This design was run with a modified .lib file in place of the original IHP SG13G2 PDK's. Gate delays, capacitances and power were changed (see the excerpt below), so these are not the results of the original IHP SG13G2. The PDK's .lef, .gds and wire RC files are unchanged.

<file path="src/rtl/uart_pkg.sv">
// Shared constants and state encoding for the UART frame parser.
// Timeout is ten byte-times of ten bits at BPS_CNT clocks per bit.
package uart_pkg;

    localparam logic [7:0] SYNC_BYTE   = 8'hA5;
    localparam int         MAX_LEN     = 16;
    localparam int         BPS_CNT     = 25;
    localparam int         TIMEOUT_CYC = BPS_CNT * 10 * 10;
    localparam int         LW          = $clog2(MAX_LEN + 1);
    localparam int         BUF_AW      = $clog2(MAX_LEN);
    localparam int         TW          = $clog2(TIMEOUT_CYC + 1);

    typedef enum logic [2:0] {
        IDLE    = 3'd0,
        OP      = 3'd1,
        ADDR    = 3'd2,
        LEN     = 3'd3,
        PAYLOAD = 3'd4,
        CSUM    = 3'd5,
        DELIVER = 3'd6
    } state_t;

endpackage

</file>
<file path="src/rtl/uart_frame_buf.sv">
// Payload buffer: MAX_LEN x 8 register file, synchronous write, asynchronous read.
// Contents are not reset; a frame always writes before it reads.
module uart_frame_buf
    import uart_pkg::*;
(
    input  logic              i_clk,
    input  logic              i_we,
    input  logic [BUF_AW-1:0] i_waddr,
    input  logic [7:0]        i_wdata,
    input  logic [BUF_AW-1:0] i_raddr,
    output logic [7:0]        o_rdata
);

    logic [7:0] r_mem [MAX_LEN];

    always_ff @(posedge i_clk) begin
        if (i_we) begin
            r_mem[i_waddr] <= i_wdata;
        end
    end

    assign o_rdata = r_mem[i_raddr];

endmodule

</file>
<file path="src/rtl/uart_frame_parser.sv">
// Hunts SYNC, assembles SYNC OP ADDR LEN PAYLOAD CSUM frames, checks the sum
// and streams the buffered payload out; bad, stalled or overrun bytes raise error pulses.
module uart_frame_parser
    import uart_pkg::*;
(
    input  logic        sys_clk,
    input  logic        sys_rst,
    input  logic        uart_rec,
    input  logic [7:0]  uart_data_in,
    output logic        out_valid,
    input  logic        out_ready,
    output logic [7:0]  out_op,
    output logic [7:0]  out_addr,
    output logic [7:0]  out_data,
    output logic        out_last,
    output logic        frame_ok,
    output logic        err_csum,
    output logic        err_len,
    output logic        err_timeout,
    output logic        err_overrun,
    output logic [15:0] frame_cnt,
    output state_t      dbg_state
);

    // Counter value in the cycle before the pulse, so err_timeout lands
    // exactly TIMEOUT_CYC cycles after the last strobe.
    localparam logic [TW-1:0] TMO_LAST = TW'(TIMEOUT_CYC - 2);

    state_t          r_state, w_next;
    logic            r_rec_d;
    logic [7:0]      r_op, r_addr, r_sum;
    logic [LW-1:0]   r_len, r_idx;
    logic [TW-1:0]   r_tmo;
    logic [15:0]     r_frame_cnt;
    logic            r_frame_ok, r_err_csum, r_err_len, r_err_tmo, r_err_ovr;

    logic            w_stb, w_in_frame, w_xfer, w_last;
    logic            w_ok, w_err_csum, w_err_len, w_err_tmo, w_err_ovr;
    logic [7:0]      w_rdata;

    assign w_stb      = uart_rec & ~r_rec_d;
    assign w_in_frame = r_state inside {OP, ADDR, LEN, PAYLOAD, CSUM};
    assign w_last     = (r_idx == r_len - LW'(1));

    // Beat handshake: a beat moves on a cycle where out_valid and out_ready
    // are both high; while out_valid & ~out_ready every out_* field holds.
    assign out_valid = (r_state == DELIVER);
    assign w_xfer    = out_valid & out_ready;
    assign out_last  = out_valid & w_last;
    assign out_data  = out_valid ? w_rdata : 8'h00;
    assign out_op    = r_op;
    assign out_addr  = r_addr + 8'(r_idx);

    assign frame_ok    = r_frame_ok;
    assign err_csum    = r_err_csum;
    assign err_len     = r_err_len;
    assign err_timeout = r_err_tmo;
    assign err_overrun = r_err_ovr;
    assign frame_cnt   = r_frame_cnt;
    assign dbg_state   = r_state;

    uart_frame_buf u_buf (
        .i_clk   (sys_clk),
        .i_we    (w_stb && r_state == PAYLOAD),
        .i_waddr (r_idx[BUF_AW-1:0]),
        .i_wdata (uart_data_in),
        .i_raddr (r_idx[BUF_AW-1:0]),
        .o_rdata (w_rdata)
    );

    always_ff @(posedge sys_clk) begin
        if (sys_rst) begin
            r_state <= IDLE;
        end else begin
            r_state <= w_next;
        end
    end

    always_comb begin
        w_next     = r_state;
        w_ok       = 1'b0;
        w_err_csum = 1'b0;
        w_err_len  = 1'b0;
        w_err_tmo  = 1'b0;
        w_err_ovr  = 1'b0;
        case (r_state)
            IDLE:    if (w_stb && uart_data_in == SYNC_BYTE) w_next = OP;
            OP:      if (w_stb) w_next = ADDR;
            ADDR:    if (w_stb) w_next = LEN;
            LEN: begin
                if (w_stb) begin
                    if (uart_data_in > 8'(MAX_LEN)) begin
                        w_err_len = 1'b1;
                        w_next    = IDLE;
                    end else if (uart_data_in == 8'h00) begin
                        w_next = CSUM;
                    end else begin
                        w_next = PAYLOAD;
                    end
                end
            end
            PAYLOAD: if (w_stb && w_last) w_next = CSUM;
            CSUM: begin
                if (w_stb) begin
                    if (uart_data_in != r_sum) begin
                        w_err_csum = 1'b1;
                        w_next     = IDLE;
                    end else begin
                        w_ok   = 1'b1;
                        w_next = (r_len == '0) ? IDLE : DELIVER;
                    end
                end
            end
            DELIVER: begin
                w_err_ovr = w_stb;
                if (w_xfer && w_last) w_next = IDLE;
            end
            default: w_next = IDLE;
        endcase
        if (w_in_frame && !w_stb && r_tmo == TMO_LAST) begin
            w_next    = IDLE;
            w_err_tmo = 1'b1;
        end
    end

    always_ff @(posedge sys_clk) begin
        if (sys_rst) begin
            r_rec_d     <= 1'b1;
            r_op        <= '0;
            r_addr      <= '0;
            r_sum       <= '0;
            r_len       <= '0;
            r_idx       <= '0;
            r_tmo       <= '0;
            r_frame_cnt <= '0;
            r_frame_ok  <= 1'b0;
            r_err_csum  <= 1'b0;
            r_err_len   <= 1'b0;
            r_err_tmo   <= 1'b0;
            r_err_ovr   <= 1'b0;
        end else begin
            r_rec_d    <= uart_rec;
            r_frame_ok <= w_ok;
            r_err_csum <= w_err_csum;
            r_err_len  <= w_err_len;
            r_err_tmo  <= w_err_tmo;
            r_err_ovr  <= w_err_ovr;
            if (w_ok) r_frame_cnt <= r_frame_cnt + 16'd1;
            if (w_stb || !w_in_frame) begin
                r_tmo <= '0;
            end else begin
                r_tmo <= r_tmo + TW'(1);
            end
            if (w_stb) begin
                case (r_state)
                    OP: begin
                        r_op  <= uart_data_in;
                        r_sum <= uart_data_in;
                    end
                    ADDR: begin
                        r_addr <= uart_data_in;
                        r_sum  <= r_sum + uart_data_in;
                    end
                    LEN: begin
                        r_len <= uart_data_in[LW-1:0];
                        r_sum <= r_sum + uart_data_in;
                        r_idx <= '0;
                    end
                    PAYLOAD: begin
                        r_sum <= r_sum + uart_data_in;
                        r_idx <= r_idx + LW'(1);
                    end
                    CSUM:    r_idx <= '0;
                    default: ;
                endcase
            end
            if (w_xfer) r_idx <= r_idx + LW'(1);
        end
    end

endmodule

</file>
<file path="config.mk">
export PLATFORM = ihp-sg13g2
export DESIGN_NAME = uart_frame_parser
export DESIGN_NICKNAME = d
export VERILOG_FILES = /design/src/rtl/uart_pkg.sv /design/src/rtl/uart_frame_buf.sv /design/src/rtl/uart_frame_parser.sv
export SDC_FILE = /design/constraint.sdc
export NUM_CORES = 1
export LEC_CHECK = 0
export ABC_CLOCK_PERIOD_IN_PS = 2540
export BUFFER_PORTS_ARGS = -buffer_cell sg13g2_buf_4
export CAP_MARGIN = 15
export CORE_ASPECT_RATIO = 1.5
export CORE_UTILIZATION = 60
export CTS_BUF_LIST = sg13g2_buf_8
export DETAILED_ROUTE_END_ITERATION = 8
export LIB_FILES = /design/modified/sg13g2_stdcell_typ_1p20V_25C.lib
export PLACE_DENSITY = 0.82
export SETUP_SLACK_MARGIN = 0.5
export SYNTH_ARGS = -nofsm -noshare
export SYNTH_HDL_FRONTEND = slang
export SYNTH_SLANG_ARGS = --single-unit
</file>
<file path="constraint.sdc">
create_clock -name sys_clk -period 2.54 [get_ports sys_clk]
set_input_delay 0.508 -clock sys_clk [delete_from_list [all_inputs] [get_ports sys_clk]]
set_output_delay 0.508 -clock sys_clk [all_outputs]
set_load 0.02 [all_outputs]
</file>
<file path="ihp-sg13g2_excerpts/config.mk">
# From ihp-sg13g2/config.mk (excerpt)
# A value set with ?= is a default, which the design's own settings replace.
export DONT_USE_CELLS += \
sg13g2_lgcp_1 \
sg13g2_sighold \
sg13g2_slgcp_1 \
sg13g2_dfrbp_2
export IO_PLACER_V ?= Metal2
export IO_PLACER_H ?= Metal3
export CORE_MARGIN ?= 17.5
export PLACE_DENSITY ?= 0.65
export MIN_ROUTING_LAYER    ?= Metal2
export MAX_ROUTING_LAYER    ?= Metal5
</file>
<file path="ihp-sg13g2_excerpts/tech.lef">
# From ihp-sg13g2/lef/sg13g2_tech.lef (excerpt)
LAYER Metal2
  TYPE ROUTING ;
  DIRECTION VERTICAL ;
  PITCH 0.48 ;
  WIDTH 0.20 ;
END Metal2
LAYER Metal3
  TYPE ROUTING ;
  DIRECTION HORIZONTAL ;
  PITCH 0.42 ;
  WIDTH 0.20 ;
END Metal3
LAYER Metal4
  TYPE ROUTING ;
  DIRECTION VERTICAL ;
  PITCH 0.48 ;
  WIDTH 0.20 ;
END Metal4
LAYER Metal5
  TYPE ROUTING ;
  DIRECTION HORIZONTAL ;
  PITCH 0.42 ;
  WIDTH 0.20 ;
END Metal5
# From ihp-sg13g2/lef/sg13g2_stdcell.lef (excerpt)
SITE CoreSite
  CLASS CORE ;
  SIZE 0.48 BY 3.78 ;
END CoreSite
</file>
<file path="ihp-sg13g2_excerpts/setRC.tcl">
# From ihp-sg13g2/setRC.tcl (excerpt)
# kohm/um and pF/um, for estimates until the routed wires are extracted.
set_layer_rc -layer Metal2 -resistance 2.53519E-03 -capacitance 1.69121E-04
set_layer_rc -layer Metal3 -resistance 1.54329E-03 -capacitance 1.82832E-04
set_layer_rc -layer Metal4 -resistance 6.31424E-04 -capacitance 1.66454E-04
set_layer_rc -layer Metal5 -resistance 6.84051E-04 -capacitance 8.57431E-05
set_wire_rc -signal -resistance 2.07259E-03 -capacitance 1.73072E-04
set_wire_rc -clock -resistance 2.48603E-03 -capacitance 1.44812E-04
</file>
<file path="ihp-sg13g2_excerpts/modified/cells.lib">
/* Modified .lib (not the original IHP SG13G2 values) */
/* Excerpt of the modified library that the flow read. Cells: for some kinds of gate, the type with
   the most total area after synthesis of the first run. It also covers part of the worst setup path
   after synthesis of the first run. Delay tables are given for some arcs of that path, cut to the
   rows and columns near its slews and loads. Where several tables fit an arc's edges, the slowest
   sets its delay; tables that set no delay on this path are left out. Further tables are examples,
   with their first few index points only. Everything else is left out. */
/* /design/modified/sg13g2_stdcell_typ_1p20V_25C.lib (modified) */
library (sg13g2_stdcell_typ_1p20V_25C) {
  delay_model : table_lookup;
  capacitive_load_unit (1,pf);
  leakage_power_unit : "1pW";
  time_unit : "1ns";
  voltage_unit : "1V";
  input_threshold_pct_fall : 50;
  input_threshold_pct_rise : 50;
  nom_voltage : 1.2;
  output_threshold_pct_fall : 50;
  output_threshold_pct_rise : 50;
  slew_lower_threshold_pct_fall : 20;
  slew_lower_threshold_pct_rise : 20;
  slew_upper_threshold_pct_fall : 80;
  slew_upper_threshold_pct_rise : 80;
  power_lut_template (POWER_7x7ds1) {
    variable_1 : input_transition_time;
    variable_2 : total_output_net_capacitance;
  }
  lu_table_template (TIMING_DELAY_7x7ds1) {
    variable_1 : input_net_transition;
    variable_2 : total_output_net_capacitance;
  }
  power_lut_template (passive_POWER_7x1ds1) {
    variable_1 : input_transition_time;
  }
  cell (sg13g2_a21o_1) {
    area : 12.7008;
    pin (X) {
      direction : "output";
      function : "((A1*A2)+B1)";
      timing () {
        related_pin : "B1";
        timing_sense : positive_unate;
        timing_type : combinational;
        when : "(A1 * !A2)";
        cell_fall (TIMING_DELAY_7x7ds1) {
          index_1 ("0.0186, 0.0966, 0.174");
          index_2 ("0.001, 0.0234, 0.039");
          values ( \
            "0.112675, 0.193441, 0.238376", \
            "0.153188, 0.234419, 0.279751", \
            "0.182698, 0.265827, 0.311401" \
          );
        }
      }
    }
    pin (A1) {
      direction : "input";
      capacitance : 0.00217406;
      rise_capacitance : 0.00216798;
      fall_capacitance : 0.00218015;
    }
    pin (A2) {
      direction : "input";
      capacitance : 0.00224587;
      rise_capacitance : 0.00228111;
      fall_capacitance : 0.00221062;
    }
    pin (B1) {
      direction : "input";
      capacitance : 0.0021053;
      rise_capacitance : 0.00215677;
      fall_capacitance : 0.00205385;
    }
  }
  cell (sg13g2_a21oi_1) {
    area : 9.072;
    cell_leakage_power : 46.9356;
    pin (Y) {
      direction : "output";
      function : "!((A1*A2)+B1)";
      timing () {
        related_pin : "A2";
        timing_sense : negative_unate;
        timing_type : combinational;
        cell_fall (TIMING_DELAY_7x7ds1) {
          index_1 ("0.0966, 0.174, 0.3294");
          index_2 ("0.001, 0.0234");
          values ( \
            "0.0906565, 0.219479", \
            "0.11432, 0.259904", \
            "0.147232, 0.326571" \
          );
        }
      }
    }
    pin (A1) {
      direction : "input";
      capacitance : 0.00241114;
      rise_capacitance : 0.00238874;
      fall_capacitance : 0.00243354;
    }
    pin (A2) {
      direction : "input";
      capacitance : 0.00243959;
      rise_capacitance : 0.00247666;
      fall_capacitance : 0.00240253;
    }
    pin (B1) {
      direction : "input";
      capacitance : 0.00230263;
      rise_capacitance : 0.00235904;
      fall_capacitance : 0.00224623;
    }
  }
  cell (sg13g2_a221oi_1) {
    area : 14.5152;
    pin (Y) {
      direction : "output";
      function : "!((A1*A2)+(B1*B2)+C1)";
      timing () {
        related_pin : "A1";
        timing_sense : negative_unate;
        timing_type : combinational;
        when : "(A2 * B1 * !B2 * !C1)";
        cell_rise (TIMING_DELAY_7x7ds1) {
          index_1 ("0.0186, 0.0966");
          index_2 ("0.001, 0.0234");
          values ( \
            "0.133487, 0.384188", \
            "0.168921, 0.42225" \
          );
        }
      }
      timing () {
        related_pin : "A2";
        timing_sense : negative_unate;
        timing_type : combinational;
        when : "(A1 * B1 * !B2 * !C1)";
        cell_rise (TIMING_DELAY_7x7ds1) {
          index_1 ("0.0186, 0.0966");
          index_2 ("0.001, 0.0234");
          values ( \
            "0.148276, 0.397849", \
            "0.18611, 0.437254" \
          );
        }
      }
    }
    pin (A1) {
      direction : "input";
      capacitance : 0.00237324;
      rise_capacitance : 0.002353;
      fall_capacitance : 0.00239348;
    }
    pin (A2) {
      direction : "input";
      capacitance : 0.00240198;
      rise_capacitance : 0.00244061;
      fall_capacitance : 0.00236335;
    }
    pin (B1) {
      direction : "input";
      capacitance : 0.00233962;
      rise_capacitance : 0.00233297;
      fall_capacitance : 0.00234628;
    }
    pin (B2) {
      direction : "input";
      capacitance : 0.00241647;
      rise_capacitance : 0.0024682;
      fall_capacitance : 0.00236475;
    }
    pin (C1) {
      direction : "input";
      capacitance : 0.00228472;
      rise_capacitance : 0.0023467;
      fall_capacitance : 0.00222274;
    }
  }
  cell (sg13g2_and2_1) {
    area : 9.072;
    cell_leakage_power : 82.566;
    pin (X) {
      direction : "output";
      function : "(A*B)";
      timing () {
        related_pin : "A";
        timing_sense : positive_unate;
        timing_type : combinational;
        cell_rise (TIMING_DELAY_7x7ds1) {
          index_1 ("0.0186, 0.0966, 0.174");
          index_2 ("0.001, 0.0234, 0.039");
          values ( \
            "0.051712, 0.105364, 0.139452", \
            "0.07682, 0.131231, 0.16526", \
            "0.0932966, 0.148352, 0.182557" \
          );
        }
      }
    }
    pin (A) {
      direction : "input";
      capacitance : 0.0020849;
      rise_capacitance : 0.00208638;
      fall_capacitance : 0.00208341;
    }
    pin (B) {
      direction : "input";
      capacitance : 0.00207962;
      rise_capacitance : 0.00212339;
      fall_capacitance : 0.00203585;
    }
  }
  cell (sg13g2_buf_1) {
    area : 7.2576;
    cell_leakage_power : 39.7141;
    pin (X) {
      direction : "output";
      function : "A";
    }
    pin (A) {
      direction : "input";
      capacitance : 0.00167491;
      rise_capacitance : 0.00169662;
      fall_capacitance : 0.0016532;
    }
  }
  cell (sg13g2_buf_16) {
    area : 45.36;
    pin (X) {
      direction : "output";
      function : "A";
      timing () {
        related_pin : "A";
        timing_sense : positive_unate;
        timing_type : combinational;
        cell_rise (TIMING_DELAY_7x7ds1) {
          index_1 ("0.0186, 0.0966, 0.174");
          index_2 ("0.001, 0.3744");
          values ( \
            "0.0738799, 0.171523", \
            "0.123565, 0.222784", \
            "0.155794, 0.257675" \
          );
        }
      }
    }
    pin (A) {
      direction : "input";
      capacitance : 0.0126169;
      rise_capacitance : 0.0128285;
      fall_capacitance : 0.0124054;
    }
  }
  cell (sg13g2_buf_8) {
    area : 23.5872;
    pin (X) {
      direction : "output";
      function : "A";
      timing () {
        related_pin : "A";
        timing_sense : positive_unate;
        timing_type : combinational;
        cell_rise (TIMING_DELAY_7x7ds1) {
          index_1 ("0.0966, 0.174, 0.3294");
          index_2 ("0.001, 0.1872");
          values ( \
            "0.123656, 0.221357", \
            "0.156124, 0.256418", \
            "0.203074, 0.309259" \
          );
        }
      }
    }
    pin (A) {
      direction : "input";
      capacitance : 0.00633868;
      rise_capacitance : 0.00644455;
      fall_capacitance : 0.00623281;
    }
  }
  cell (sg13g2_dfrbpq_1) {
    area : 48.9888;
    cell_leakage_power : 321.625;
    pin (Q) {
      direction : "output";
      function : "IQ";
      timing () {
        related_pin : "CLK";
        timing_sense : non_unate;
        timing_type : rising_edge;
        cell_rise (TIMING_DELAY_7x7ds1) {
          index_1 ("0.0186, 0.0966, 0.174");
          index_2 ("0.001, 0.0234, 0.039");
          values ( \
            "0.173506, 0.245927, 0.294008", \
            "0.21521, 0.288269, 0.336479", \
            "0.243703, 0.316628, 0.364825" \
          );
        }
      }
    }
    pin (CLK) {
      direction : "input";
      capacitance : 0.00218805;
      rise_capacitance : 0.00234579;
      fall_capacitance : 0.00200402;
      internal_power () {
        rise_power (passive_POWER_7x1ds1) {
          index_1 ("0.0186, 0.0966, 0.174");
          values ( \
            "0.00574434, 0.00554346, 0.00555719" \
          );
        }
      }
    }
    pin (D) {
      direction : "input";
      capacitance : 0.0011215;
      rise_capacitance : 0.00111353;
      fall_capacitance : 0.00112948;
    }
    pin (RESET_B) {
      direction : "input";
      capacitance : 0.00401846;
      rise_capacitance : 0.00402631;
      fall_capacitance : 0.00401192;
    }
    ff (IQ,IQN) {
      clear : "RESET_B'";
      clocked_on : "CLK";
      next_state : "D";
    }
  }
  cell (sg13g2_inv_1) {
    area : 5.4432;
    cell_leakage_power : 38.432;
    pin (Y) {
      direction : "output";
      function : "!(A)";
      timing () {
        related_pin : "A";
        timing_sense : negative_unate;
        timing_type : combinational;
        cell_rise (TIMING_DELAY_7x7ds1) {
          index_1 ("0.0186, 0.0966");
          index_2 ("0.001, 0.0234, 0.039");
          values ( \
            "0.0269398, 0.111215, 0.167859", \
            "0.0521818, 0.166866, 0.225768" \
          );
        }
      }
    }
    pin (A) {
      direction : "input";
      capacitance : 0.00203589;
      rise_capacitance : 0.00207263;
      fall_capacitance : 0.00199915;
    }
  }
  cell (sg13g2_mux2_1) {
    area : 18.144;
    cell_leakage_power : 110.853;
    pin (X) {
      direction : "output";
      function : "(!S*A0)+(S*A1)";
      timing () {
        related_pin : "A0";
        timing_sense : positive_unate;
        timing_type : combinational;
        cell_rise (TIMING_DELAY_7x7ds1) {
          index_1 ("0.0186, 0.0966");
          index_2 ("0.001, 0.0234");
          values ( \
            "0.0660981, 0.125182", \
            "0.0958103, 0.155173" \
          );
        }
      }
      internal_power () {
        related_pin : "S";
        rise_power (POWER_7x7ds1) {
          index_1 ("0.0186, 0.0966, 0.174");
          index_2 ("0.001, 0.0234, 0.039");
          values ( \
            "0.00644451, 0.00671473, 0.00673426", \
            "0.00637966, 0.00663618, 0.00667764", \
            "0.0063575, 0.00656376, 0.00660749" \
          );
        }
      }
    }
    pin (A0) {
      direction : "input";
      capacitance : 0.00255811;
      rise_capacitance : 0.00259717;
      fall_capacitance : 0.00251903;
    }
    pin (A1) {
      direction : "input";
      capacitance : 0.00265384;
      rise_capacitance : 0.00269275;
      fall_capacitance : 0.00261493;
    }
    pin (S) {
      direction : "input";
      capacitance : 0.00464629;
      rise_capacitance : 0.00468886;
      fall_capacitance : 0.00460371;
    }
  }
  cell (sg13g2_nand2_1) {
    area : 7.2576;
    cell_leakage_power : 45.4975;
    pin (Y) {
      direction : "output";
      function : "!(A*B)";
      timing () {
        related_pin : "A";
        timing_sense : negative_unate;
        timing_type : combinational;
        cell_rise (TIMING_DELAY_7x7ds1) {
          index_1 ("0.0186, 0.0966");
          index_2 ("0.001, 0.0234, 0.039");
          values ( \
            "0.016357, 0.0625394, 0.0936691", \
            "0.031468, 0.0932494, 0.12549" \
          );
        }
      }
      internal_power () {
        related_pin : "B";
        rise_power (POWER_7x7ds1) {
          index_1 ("0.0186, 0.0966");
          index_2 ("0.001, 0.0234, 0.039");
          values ( \
            "0.00130434, 0.001403, 0.00138649", \
            "0.00120234, 0.00131197, 0.00131545" \
          );
        }
      }
    }
    pin (A) {
      direction : "input";
      capacitance : 0.00202015;
      rise_capacitance : 0.00204935;
      fall_capacitance : 0.00199095;
    }
    pin (B) {
      direction : "input";
      capacitance : 0.00208468;
      rise_capacitance : 0.00216722;
      fall_capacitance : 0.00200214;
    }
  }
  cell (sg13g2_nor2_1) {
    area : 7.2576;
    cell_leakage_power : 59.7049;
    pin (Y) {
      direction : "output";
      function : "!(A+B)";
    }
    pin (A) {
      direction : "input";
      capacitance : 0.00234132;
      rise_capacitance : 0.00231938;
      fall_capacitance : 0.00236327;
    }
    pin (B) {
      direction : "input";
      capacitance : 0.00224768;
      rise_capacitance : 0.00230443;
      fall_capacitance : 0.00219091;
    }
  }
  cell (sg13g2_nor4_2) {
    area : 21.7728;
    pin (Y) {
      direction : "output";
      function : "!(A+B+C+D)";
      timing () {
        related_pin : "C";
        timing_sense : negative_unate;
        timing_type : combinational;
        cell_fall (TIMING_DELAY_7x7ds1) {
          index_1 ("0.174, 0.3294");
          index_2 ("0.001, 0.0468");
          values ( \
            "0.0942939, 0.212858", \
            "0.121879, 0.284176" \
          );
        }
      }
    }
    pin (A) {
      direction : "input";
      capacitance : 0.00443434;
      rise_capacitance : 0.00438311;
      fall_capacitance : 0.00448556;
    }
    pin (B) {
      direction : "input";
      capacitance : 0.00440221;
      rise_capacitance : 0.00438885;
      fall_capacitance : 0.00441556;
    }
    pin (C) {
      direction : "input";
      capacitance : 0.00436749;
      rise_capacitance : 0.00438912;
      fall_capacitance : 0.00434586;
    }
    pin (D) {
      direction : "input";
      capacitance : 0.00426116;
      rise_capacitance : 0.00440338;
      fall_capacitance : 0.00411893;
    }
  }
  cell (sg13g2_o21ai_1) {
    area : 9.072;
    cell_leakage_power : 63.32;
    pin (Y) {
      direction : "output";
      function : "!((A1+A2)*B1)";
      timing () {
        related_pin : "A1";
        timing_sense : negative_unate;
        timing_type : combinational;
        cell_rise (TIMING_DELAY_7x7ds1) {
          index_1 ("0.0186, 0.0966");
          index_2 ("0.001, 0.0234, 0.039");
          values ( \
            "0.0554784, 0.18561, 0.274717", \
            "0.0791391, 0.212507, 0.301848" \
          );
        }
      }
    }
    pin (A1) {
      direction : "input";
      capacitance : 0.00333783;
      rise_capacitance : 0.00342954;
      fall_capacitance : 0.00324613;
    }
    pin (A2) {
      direction : "input";
      capacitance : 0.00330719;
      rise_capacitance : 0.00349226;
      fall_capacitance : 0.00312212;
    }
    pin (B1) {
      direction : "input";
      capacitance : 0.00317753;
      rise_capacitance : 0.00326662;
      fall_capacitance : 0.00308844;
    }
  }
  cell (sg13g2_or3_1) {
    area : 12.7008;
    cell_leakage_power : 84.1269;
    pin (X) {
      direction : "output";
      function : "(A+B+C)";
      timing () {
        related_pin : "A";
        timing_sense : positive_unate;
        timing_type : combinational;
        cell_rise (TIMING_DELAY_7x7ds1) {
          index_1 ("0.0186, 0.0966, 0.174");
          index_2 ("0.001, 0.0234, 0.039");
          values ( \
            "0.0497084, 0.101792, 0.135448", \
            "0.0811903, 0.133577, 0.167203", \
            "0.102594, 0.155822, 0.189418" \
          );
        }
      }
    }
    pin (A) {
      direction : "input";
      capacitance : 0.00191973;
      rise_capacitance : 0.00192756;
      fall_capacitance : 0.00191191;
    }
    pin (B) {
      direction : "input";
      capacitance : 0.00187045;
      rise_capacitance : 0.00189764;
      fall_capacitance : 0.00184325;
    }
    pin (C) {
      direction : "input";
      capacitance : 0.00177828;
      rise_capacitance : 0.00184955;
      fall_capacitance : 0.00170702;
    }
  }
  cell (sg13g2_tiehi) {
    area : 7.2576;
    cell_leakage_power : 41.8076;
    pin (L_HI) {
      direction : "output";
      function : "1";
    }
  }
  cell (sg13g2_xnor2_1) {
    area : 14.5152;
    cell_leakage_power : 111.017;
    pin (Y) {
      direction : "output";
      function : "!(A^B)";
      timing () {
        related_pin : "A";
        timing_sense : non_unate;
        timing_type : combinational;
        cell_rise (TIMING_DELAY_7x7ds1) {
          index_1 ("0.0186, 0.0966");
          index_2 ("0.001, 0.0234");
          values ( \
            "0.0397092, 0.136083", \
            "0.0598146, 0.159566" \
          );
        }
      }
    }
    pin (A) {
      direction : "input";
      capacitance : 0.00427256;
      rise_capacitance : 0.00429778;
      fall_capacitance : 0.00424734;
    }
    pin (B) {
      direction : "input";
      capacitance : 0.00386712;
      rise_capacitance : 0.0038833;
      fall_capacitance : 0.00385093;
    }
  }
}
</file>
# results with the modified .lib
; Use of the excerpt's cells after synthesis of the first run
[synth_cell_usage]
columns = lib_cell, count, total_area_um2
row1 = dfrbpq_1, 203, 9944.7
row2 = mux2_1, 90, 1633.0
row3 = nand2_1, 117, 849.1
row4 = o21ai_1, 75, 680.4
row5 = buf_1, 84, 609.6
row6 = nor2_1, 74, 537.1
row7 = xnor2_1, 28, 406.4
row8 = a21oi_1, 39, 353.8
row9 = a221oi_1, 10, 145.2
row10 = inv_1, 19, 103.4
row11 = a21o_1, 8, 101.6
row12 = buf_16, 2, 90.7
row13 = nor4_2, 4, 87.1
row14 = and2_1, 9, 81.6
row15 = buf_8, 3, 70.8
row16 = or3_1, 3, 38.1
row17 = tiehi, 1, 7.3
row18 = types not in the excerpt (20), 196, 3251.1
row19 = total, 965, 18991.1

; Worst setup path after synthesis of the first run, arc by arc
; OpenSTA, ideal clock, no wires.
[synth_launch]
path_type = input -> register
port_arrival_ns = 0.5080
[synth_arcs]
columns = lib_cell, arc, edge_in_out, in_slew_ns, load_pF, cell_delay_ns
row1 = buf_16, A to X, rise to rise, 0.0000, 0.0243, 0.0681
row2 = a21oi_2, A1 to Y, rise to fall, 0.0253, 0.0086, 0.0686
row3 = a221oi_1, A2 to Y, fall to rise, 0.0572, 0.0064, 0.2279
row4 = buf_8, A to X, rise to rise, 0.1874, 0.0210, 0.1710
row5 = a21oi_2, A2 to Y, rise to fall, 0.0423, 0.0169, 0.1048
row6 = a221oi_1, A2 to Y, fall to rise, 0.0876, 0.0086, 0.2668
row7 = nor4_2, C to Y, rise to fall, 0.2202, 0.0039, 0.1109
row8 = a221oi_1, A1 to Y, fall to rise, 0.0726, 0.0025, 0.1746
row9 = a21oi_1, A2 to Y, rise to fall, 0.1295, 0.0020, 0.1071
row10 = a21o_1, B1 to X, fall to fall, 0.0573, 0.0011, 0.1332
[synth_capture]
t_arrival_ns = 1.9411
required_ns = 2.4060
path_slack_ns = 0.4649

# results with the modified .lib
==> results of run 1 <==
metal layers:
layer | vias to the layer above | wire [microns]
Metal5 | - | 6
Metal4 | 4 | 1880
Metal3 | 262 | 12700
Metal2 | 3523 | 19800
Metal1 | 3976 | -
power by group:
group	internal, mW	switching (mW)	total [mW]
Sequential	2.24	0.00186	2.25
Clock	0.661	0.664	1.33
Combinational	0.0263	0.0881	0.114
Total	2.93	0.754	3.69
worst paths after layout:
path,from,endpoint,slack [ps],cells after the start
worst max-delay path,r_idx[1]$_SDFFE_PP0P_,out_addr[2],300,12
worst min-delay path,u_buf.r_mem[9][1]$_DFFE_PP_,u_buf.r_mem[9][1]$_DFFE_PP_,290,2
worst max register to register,r_sum[1]$_SDFFE_PP0P_,r_sum[7]$_SDFFE_PP0P_,610,8
worst min register to register,u_buf.r_mem[9][1]$_DFFE_PP_,u_buf.r_mem[9][1]$_DFFE_PP_,290,2
metrics by stage:
step                total power [mW]  worst slack (ps)
floorplan                       2.35               500
finish                          3.69               303
global route                    3.83               107
CTS                             3.69               382
global placement                2.38               278
detailed placement              2.38               235
final cells by class:
| class | instances | share of cell area |
|---|---|---|
| multi-input combinational | 638 | 0.356 |
| clock buffer | 33 | 0.0345 |
| timing repair buffer | 188 | 0.0966 |
| sequential | 203 | 0.441 |
| clock inverter | 2 | 0.000724 |
| tie | 203 | 0.0653 |
| inverter | 21 | 0.00523 |
registers in the layout, indices dropped and copies added (netlist names), 3 cells and up, named ones only:
name and cells:
dbg_state 3, out_op 8, u_buf.r_mem 128, r_tmo 12
r_sum 8, r_idx 5, r_len 5, r_addr 8
frame_cnt 16
cells by family after synthesis:
| family | share of synthesized area |
|---|---|
| other | 0.000382 |
| buffers and inverters | 0.0559 |
| flip-flops | 0.524 |
| multiplexers | 0.166 |
| AO/OA/AOI/OAI | 0.0737 |
| AND/OR/NAND/NOR | 0.140 |
| XOR/XNOR | 0.0405 |
placed cells by master (no fill, tap or decap), types with 10 or more instances in the layout:
master and instances:
tiehi 203, dfrbpq_1 195, nand2_1 117, buf_1 104
mux2_1 90, o21ai_1 75, nor2_1 70, buf_8 52
buf_4 51, mux4_1 40, a21oi_1 38, xnor2_1 28
nand3_1 26, xor2_1 25, inv_1 20, nand2b_1 13
nand4_1 12, buf_2 11, nor2b_1 10, a221oi_1 10
critical path: cells and delay by family (launching register included):
family          cells  cell delay, ps
buf+inv             9             890
compound gates      1             150
flops               1             220
simple gates        1              50
xor+xnor            1              80
timing repair:
action,in CTS,in global routing
endpoints found under the setup margin,12,30
gates resized for setup,36,36
setup buffers,20,20
pin swaps,8,15
==> flow_summary.yaml, run 1 <==
route:
  vias: 7765
  routed_via_density: 6.03
  drtAntennaViolNets: 0
  drtIter0Drc: 461
  dr.pass1.iters: 5
  route.detailed.drc: 0
  routed_wl_microns: 34400
  wl_per_cell_microns: 26.7
floorplan:
  n_tap_cell: 0
  io_pins: 62
  rows: 57
  dieArea_sq_um: 45600
  die_h_microns: 253
  initial_utilization: 0.608
  die_w_microns: 180
  coreArea_sq_um: 31200
critical_path:
  cpMaxStageDelayCell: "dfrbpq_2"
  crit_chain: "a22oi_1 -> buf_1 -> buf_1 -> buf_2 -> buf_1 -> buf_1 -> buf_1 -> buf_1 -> buf_1 -> nor2_1 -> xnor2_1 -> buf_8"
  cp.required_ps: 2030
  critPathMostFrequentCell: "buf_1"
  crit_type: "flop to primary output"
  cpPeakStageDelay_ps: 220
  endpoint_kind: "primary output"
  crit_arrival_ps: 1730
  start_kind: "flop"
  crit_fanout: 3
synth:
  synthTopCellsByArea: "dfrbpq_1, mux2_1, mux4_1"
  yosys_warnings: 1
  ys_seq_area_frac: 0.524
  mappedNetlistArea_sq_um: 19000
  syn_area_per_cell_sq_um: 19.7
  synth_cell_types: 37
  yosysTopAreaCellShare: 0.524
  synthFlopType: "dfrbpq_1"
  synth_common_cells: "dfrbpq_1, nand2_1, mux2_1, buf_1, o21ai_1"
  ys_seq_elements: 203
  synthCells: 965
  synth.largest_area_cell: "dfrbpq_1"
  synth_most_common_cell: "dfrbpq_1"
power:
  peakVddDrop_mv: 4.10
  leakagePower_nw: 435
  pwr_density_cell_nw_per_um2: 163
finish:
  fillers: 1361
  drive_gt1_frac: 0.118
  seqCellArea_sq_um: 9960
  syn_to_final_growth_pct: 18.8
  multi_input_area_sq_um: 8050
  final_util: 0.723
  fin_area_sq_um: 22600
  finalNonFillerCells: 1288
  antenna_cells: 0
  fin_nets: 1298
run:
  maxCapViolCount: 0
grt:
  metal2_usage: 0.276
  metal4_usage: 0.00615
  grtUsagemetal3: 0.128
  grt.busiest_layer: "Metal2"
  track_usage: 0.0979
  gr-total-overflow: 0
  grt_pass1_wl_microns: 52700
  grt_pass1_vias: 7680
  antenna_found_initial: 1
  grt_max_degree: 9
sta:
  tightest_slew_ps: 476
  min_period_over_period: 0.881
  fin_worst_skew_ps: 17.7
  final-setup-viol-count: 0
  rsz0062_at_grt: "true"
  fin_setup_tns_ps: 0
  max_slew_margin: 0.810
  period_minus_slack_ps: 2240
  hold_viol_final: 0
  hold_slack_ps: 287
  max_freq_ghz: 0.447
  drv_fanout: 0
  slew_violations: 0
clock_network:
  cts_sinks: 203
  htree_num_levels: 2
  cts_buffer_depth: 3
  cts_hold_buf: 0
  cts_buffers: 31
  cts_root_buf: "buf_8"
  clk_pin_slew_ps: 40
  cts_tree: "built"
  worstSkewPairLatency_ps: 350
place:
  placed_cells: 1213
  dp_hpwl_microns: 25900
  dpl_cell_area_sq_um: 21000
  port_buffers: 61
  globalplace.congestion: 0.533
min_path:
  min_path_type: "flop to flop"
status:
  outcome: "finished, final reports clean"
Power figures use the tool's default switching activity.
==> run 2: changes to the inputs <==
--- a/config.mk
+++ b/config.mk
@@ -5,16 +5,18 @@
 export SDC_FILE = /design/constraint.sdc
 export NUM_CORES = 1
 export LEC_CHECK = 0
-export ABC_CLOCK_PERIOD_IN_PS = 2540
+export ABC_CLOCK_PERIOD_IN_PS = 1900
 export BUFFER_PORTS_ARGS = -buffer_cell sg13g2_buf_4
 export CAP_MARGIN = 15
 export CORE_ASPECT_RATIO = 1.5
-export CORE_UTILIZATION = 60
+export CORE_UTILIZATION = 56
 export CTS_BUF_LIST = sg13g2_buf_8
 export DETAILED_ROUTE_END_ITERATION = 8
+export HOLD_SLACK_MARGIN = 0.06
 export LIB_FILES = /design/modified/sg13g2_stdcell_typ_1p20V_25C.lib
-export PLACE_DENSITY = 0.82
+export PLACE_DENSITY = 0.8
 export SETUP_SLACK_MARGIN = 0.5
 export SYNTH_ARGS = -nofsm -noshare
 export SYNTH_HDL_FRONTEND = slang
+export SYNTH_HIERARCHICAL = 1
 export SYNTH_SLANG_ARGS = --single-unit
==> constraint.sdc (replaced) <==
create_clock -name sys_clk -period 1.9 [get_ports sys_clk]
set_input_delay 0.38 -clock sys_clk [delete_from_list [all_inputs] [get_ports sys_clk]]
set_output_delay 0.38 -clock sys_clk [all_outputs]
set_load 0.02 [all_outputs]
# results with the modified .lib
==> run 2 against run 1 <==
Against the previous run: the run now ends with fanout limit, setup timing unresolved; cell area increased by 7.8%; flip-flop and latch count decreased by 4; combinational power increased by 85%; clock power increased by 73%; largest cell class unchanged.
==> flow_summary.yaml, run 2 <==
synth:
  yosysTopAreaCellShare: 0.506
  synth_compound_gate_area_share: 0.0570
  mappedNetlistArea_sq_um: 19300
  synth.largest_area_cell: "dfrbpq_1"
  synthFlopType: "dfrbpq_1"
  ys_seq_elements: 199
  synth_cell_types: 38
  synth_xor_area_frac: 0.0407
  synthMuxAreaShare: 0.190
  synth_most_common_cell: "dfrbpq_1"
  synthSimpleGateAreaFrac: 0.133
  synthCells: 939
  synthTopCellsByArea: "dfrbpq_1, mux2_1, mux4_1"
  syn_area_per_cell_sq_um: 20.5
  synth_comb_area_leader: "multiplexers"
  ys_seq_area_frac: 0.506
  synth_common_cells: "dfrbpq_1, mux2_1, nand2_1, nor2_1, buf_1"
  yosys_warnings: 4
critical_path:
  crit_arrival_ps: 1650
  crit_chain: "a22oi_1 -> o21ai_1 -> a21oi_1 -> o21ai_1 -> a21oi_2 -> nor2_2 -> and3_1 -> xor2_1 -> buf_8"
  r2r_slack_ps: 220
  path_buf_inv: 1
  endpoint: "out_addr[7]"
  reg2reg_to: "r_sum[7]$_SDFFE_PP0P_"
  endpoint_kind: "primary output"
  crit_fanout: 3
  cp_num_cells: 9
  reg2reg_from: "r_sum[0]$_SDFFE_PP0P_"
  start_kind: "flop"
  cp.required_ps: 1520
  cpMaxStageDelayCell: "dfrbpq_2"
  cpPeakStageDelay_ps: 220
  critPathMostFrequentCell: "o21ai_1"
  startpoint: "r_idx[0]$_SDFFE_PP0P_"
  crit_type: "flop to primary output"
  path_delay_family: "compound AO/OA/AOI/OAI gates"
  rr_worst_depth: 9
status:
  outcome: "finished, violations left"
  violations: "fanout limit, setup timing"
sta:
  tightest_slew_ps: 321
  hold_viol_final: 0
  fin_worst_skew_ps: 10.7
  setup_ws_ps: -129
  max_slew_margin: 0.872
  period_minus_slack_ps: 2030
  slew_violations: 0
  rsz0062_at_grt: "true"
  max_freq_ghz: 0.493
  min_period_over_period: 1.07
  final-setup-viol-count: 9
  hold_slack_ps: 183
  drv_fanout: 1
floorplan:
  n_tap_cell: 0
  dieArea_sq_um: 48900
  coreArea_sq_um: 33600
  io_pins: 62
  initial_utilization: 0.573
  rows: 59
  die_h_microns: 262
  die_w_microns: 186
route:
  dr.pass1.iters: 5
  routed_wl_microns: 38200
  routed-wl-metal4_microns: 2890
  wl_metal3_microns: 13500
  routed_via_density: 6.16
  route.detailed.drc: 0
  drtIter0Drc: 649
  wirelength_metal2_microns: 21800
  vias: 8191
  wl_per_cell_microns: 28.7
  drtAntennaViolNets: 0
finish:
  seqCellArea_sq_um: 9770
  drive_gt1_frac: 0.215
  multi_input_area_sq_um: 8420
  layout_commonest_cell: "tiehi"
  fin_nets: 1336
  antenna_cells: 0
  top_register: "u_buf/r_mem"
  syn_to_final_growth_pct: 26.3
  largest_register_ffs: 128
  fillers: 1359
  layout_common_cells: "tiehi, dfrbpq_1, mux2_1"
grt:
  grt_max_degree: 17
  antenna_found_initial: 0
  gr-total-overflow: 0
  grt_pass1_wl_microns: 55700
  grt_pass1_vias: 7897
  track_usage: 0.0990
clock_network:
  cts_root_buf: "buf_8"
  cts_buffer_depth: 3
  cts_hold_buf: 0
  htree_num_levels: 5
  worstSkewPairLatency_ps: 400
  clk_pin_slew_ps: 30
  cts_tree: "built"
  cts_buffers: 49
  cts_sinks: 199
place:
  globalplace.congestion: 0.520
  dp_hpwl_microns: 26100
  port_buffers: 61
  dpl_worst_slack_ps: 50.4
power:
  peakVddDrop_mv: 7.37
  leakagePower_nw: 491
  pwr_density_cell_nw_per_um2: 226
min_path:
  min_path_type: "primary input to flop"
  hold_depth: 2
  min_from: "uart_rec"
run:
  maxCapViolCount: 0
[run 2: cell types whose count changed after synthesis, sizes merged, moves of 8 or more]
| cell | before | now |
|---|---|---|
| nand3 | 26 | 18 |
| mux2 | 90 | 134 |
| and2 | 9 | 25 |
| o21ai | 75 | 34 |
| mux4 | 40 | 32 |
| nand2 | 118 | 77 |
| a22oi | 7 | 25 |
[run 2: per-stage QoR]
step	instance area (sq um)	std cells	total power, mW	util	TNS, ps
6_report	24300	1329	5.49	0.724	-410
5_1_grt	24300	1329	5.71	0.724	-1740
4_1_cts	23500	1304	5.47	0.700	-904
3_5_place_dp	21100	1202	3.19	0.628	0
3_3_place_gp	21100	1202	3.18	0.628	0
2_1_floorplan	20900	1136	3.13	-	0
[run 2: cell families (layout without fill, tap and decap cells)]
kind of cell	after synthesis	count (layout)
compound gates	110	110
buf+inv	115	308
xor+xnor	54	54
mux	166	166
other cells	2	199
simple gates	293	293
flops	199	199
[run 2: cell type report]
| type | count | share of cell area |
|---|---|---|
| multi-input combinational | 623 | 0.346 |
| clock inverter | 7 | 0.00157 |
| inverter | 14 | 0.00321 |
| timing repair buffer | 238 | 0.141 |
| clock buffer | 49 | 0.0475 |
| sequential | 199 | 0.402 |
| tie | 199 | 0.0594 |
[run 2: how the worst min path moves through the flow]
stage	to	slack, ps
after floorplan	u_buf/r_mem[6][0]$_DFFE_PP_	300
after global placement	u_buf/r_mem[13][0]$_DFFE_PP_	310
after detailed placement	u_buf/r_mem[9][4]$_DFFE_PP_	310
after CTS	r_rec_d$_SDFF_PP1_	160
after global routing	r_rec_d$_SDFF_PP1_	150
final	r_rec_d$_SDFF_PP1_	180
[run 2: where the power goes]
group	switching, mW	internal, mW	total (mW)
clock	0.991	1.31	2.30
combinational	0.152	0.0588	0.211
sequential	0.0151	2.96	2.98
total	1.16	4.33	5.49
[run 2: timing repair]
| item | CTS | global route |
|---|---|---|
| setup endpoints to repair | 185 | 190 |
| pin swaps | 48 | 44 |
| resized for setup | 134 | 90 |
| setup buffers | 46 | 25 |
[run 2: layer usage]
layer   part of all wire  track usage  vias up
Metal1                 -            -     4033
Metal2              0.57        0.277     3776
Metal3              0.35        0.126      379
Metal4             0.076      0.00717        3
Metal5           0.00050            0        -
[run 2: worst register-to-register path: cells and delay by family (launching register included)]
family,cells,stage delay [ps]
buffers and inverters,1,200
AOI/OAI and AO/OA,7,1050
DFF,1,220
and+or+nand+nor,1,90
==> run 3: changes to the inputs <==
--- a/config.mk
+++ b/config.mk
@@ -15,8 +15,10 @@
 export HOLD_SLACK_MARGIN = 0.06
 export LIB_FILES = /design/modified/sg13g2_stdcell_typ_1p20V_25C.lib
 export PLACE_DENSITY = 0.8
+export RECOVER_POWER = 50
 export SETUP_SLACK_MARGIN = 0.5
 export SYNTH_ARGS = -nofsm -noshare
 export SYNTH_HDL_FRONTEND = slang
 export SYNTH_HIERARCHICAL = 1
 export SYNTH_SLANG_ARGS = --single-unit
+export TNS_END_PERCENT = 20
# results with the modified .lib
==> run 3 against run 2 <==
Against the previous run: the run still ends with fanout limit, setup timing unresolved; clock power about the same; global-route usage shrank 0.15 points; register-to-register slack gained 30 ps; first-iteration DRC count shrank 8.9%; clock skew shrank 1.0 ps; critical path depth up 2; combinational power is 7% lower; sequential share of layout area grew 1.5 points; fmax shrank 3.5%; count of clock-buffer cells in the layout did not move.
==> flow_summary.yaml, run 3 (synthesized netlist as in run 2, its figures left out) <==
status:
  outcome: "finished, violations left"
  violations: "fanout limit, setup timing"
sta:
  max_slew_margin: 0.872
  slew_violations: 0
  period_minus_slack_ps: 2100
  setup_ws_ps: -203
  min_period_over_period: 1.11
  fin_worst_skew_ps: 9.70
  max_freq_ghz: 0.476
  fin_setup_tns_ps: -2050
  drv_fanout: 1
  tightest_slew_ps: 320
  final-setup-viol-count: 13
  rsz0062_at_grt: "true"
  hold_slack_ps: 178
  hold_viol_final: 0
floorplan:
  die_w_microns: 186
  die_h_microns: 262
  initial_utilization: 0.573
  n_tap_cell: 0
  dieArea_sq_um: 48900
  coreArea_sq_um: 33600
  io_pins: 62
  rows: 59
clock_network:
  cts_buffer_depth: 3
  htree_num_levels: 5
  cts_root_buf: "buf_8"
  worstSkewPairLatency_ps: 400
  clk_pin_slew_ps: 40
  cts_buffers: 49
  cts_tree: "built"
  cts_sinks: 199
  cts_hold_buf: 0
power:
  p_comb_frac: 0.036
  power_switching_mw: 1.15
  leakagePower_nw: 521
  seqPwrFrac: 0.544
  peakVddDrop_mv: 5.61
  sw_frac_of_total: 0.210
  totalPowerFinal_mw: 5.47
  pwr-share-clk: 0.421
  intPower_mw: 4.32
  pwr_density_cell_nw_per_um2: 233
finish:
  layout_commonest_cell: "tiehi"
  layout_common_cells: "tiehi, dfrbpq_1, mux2_1"
  finalNonFillerCells: 1299
  drive_gt1_frac: 0.158
  antenna_cells: 0
  largest_register_ffs: 128
  fin_area_sq_um: 23400
  top_register: "u_buf/r_mem"
  syn_to_final_growth_pct: 21.7
  fin_nets: 1305
  final_util: 0.697
critical_path:
  crit_arrival_ps: 1720
  endpoint_kind: "primary output"
  cp.required_ps: 1520
  endpoint: "out_addr[6]"
  reg2reg_from: "dbg_state[1]$_SDFFE_PP0P_"
  startpoint: "r_idx[0]$_SDFFE_PP0P_"
  crit_type: "flop to primary output"
  crit_fanout: 3
  r2r_slack_ps: 250
  reg2reg_to: "frame_cnt[14]$_SDFFE_PP0P_"
  rr_worst_depth: 9
  start_kind: "flop"
grt:
  track_usage: 0.0974
  gr-total-overflow: 0
  antenna_found_initial: 0
  grt_pass1_vias: 7917
  grt_pass1_wl_microns: 54800
  grt_max_degree: 17
route:
  vias: 7747
  route.detailed.drc: 0
  wl_per_cell_microns: 27.4
  drtIter0Drc: 591
  drtAntennaViolNets: 0
  dr.pass1.iters: 5
  routed_via_density: 5.96
  routed_wl_microns: 35600
min_path:
  min_path_type: "primary input to flop"
place:
  dpl_cell_area_sq_um: 21100
  port_buffers: 61
  dp_hpwl_microns: 25200
  dpl_worst_slack_ps: 34.8
  globalplace.congestion: 0.525
  placed_cells: 1197
run:
  maxCapViolCount: 0
## run 3: cell types whose count changed in the layout (fill, tap and decap cells not counted), sizes merged
cell	previous run	this run
buf	287	256
inv	21	22
## run 3: worst max-delay path, cell delays in order (launching register included)
cell      delay [ps]
dfrbpq_2         220
a22oi_1          120
o21ai_1          130
buf_2            150
nand3_1           70
o21ai_1           80
a21oi_2          110
nor2_2           100
buf_1            130
nand2_2           40
xnor2_1           80
buf_8            110
## run 3: power groups by stage
stage | Combinational, mW | Clock, mW | Sequential [mW]
6_report | 0.196 | 2.30 | 2.97
5_1_grt | 0.222 | 2.50 | 2.97
4_1_cts | 0.184 | 2.32 | 2.97
3_5_place_dp | 0.179 | 0 | 3.01
3_3_place_gp | 0.178 | 0 | 3.01
2_1_floorplan | 0.127 | 0 | 3.00
## run 3: per-layer routing
layer	vias up	track usage	wire (microns)
Metal5	-	0	24
Metal1	3964	-	-
Metal3	235	0.133	13400
Metal4	3	0.00345	1580
Metal2	3545	0.266	20600
## run 3: worst min-delay path by stage
stage / startpoint / end / slack (ps) / depth (start not counted)
5_1_grt: uart_rec / r_rec_d$_SDFF_PP1_ / 140 / 2
3_5_place_dp: out_op[4]$_SDFFE_PP0P_ / out_op[4]$_SDFFE_PP0P_ / 310 / 2
2_1_floorplan: u_buf/r_mem[6][0]$_DFFE_PP_ / u_buf/r_mem[6][0]$_DFFE_PP_ / 300 / 1
3_3_place_gp: u_buf/r_mem[4][3]$_DFFE_PP_ / u_buf/r_mem[4][3]$_DFFE_PP_ / 310 / 1
4_1_cts: uart_rec / r_rec_d$_SDFF_PP1_ / 160 / 2
6_report: uart_rec / r_rec_d$_SDFF_PP1_ / 180 / 2
## run 3: repair_timing
item,CTS,global route
resized for setup,137,45
cloned,0,0
setup buffers,31,14
pin swaps,36,37
setup endpoints to repair,181,189
## run 3: layout make-up
| type | count | area (sq um) |
|---|---|---|
| Tie cell | 199 | 1440 |
| Fill cell | 1427 | 10200 |
| Timing Repair Buffer | 207 | 2680 |
| Inverter | 14 | 76.2 |
| Multi-Input combinational cell | 623 | 8280 |
| Sequential cell | 199 | 9760 |
| Clock inverter | 8 | 43.5 |
| Clock buffer | 49 | 1160 |
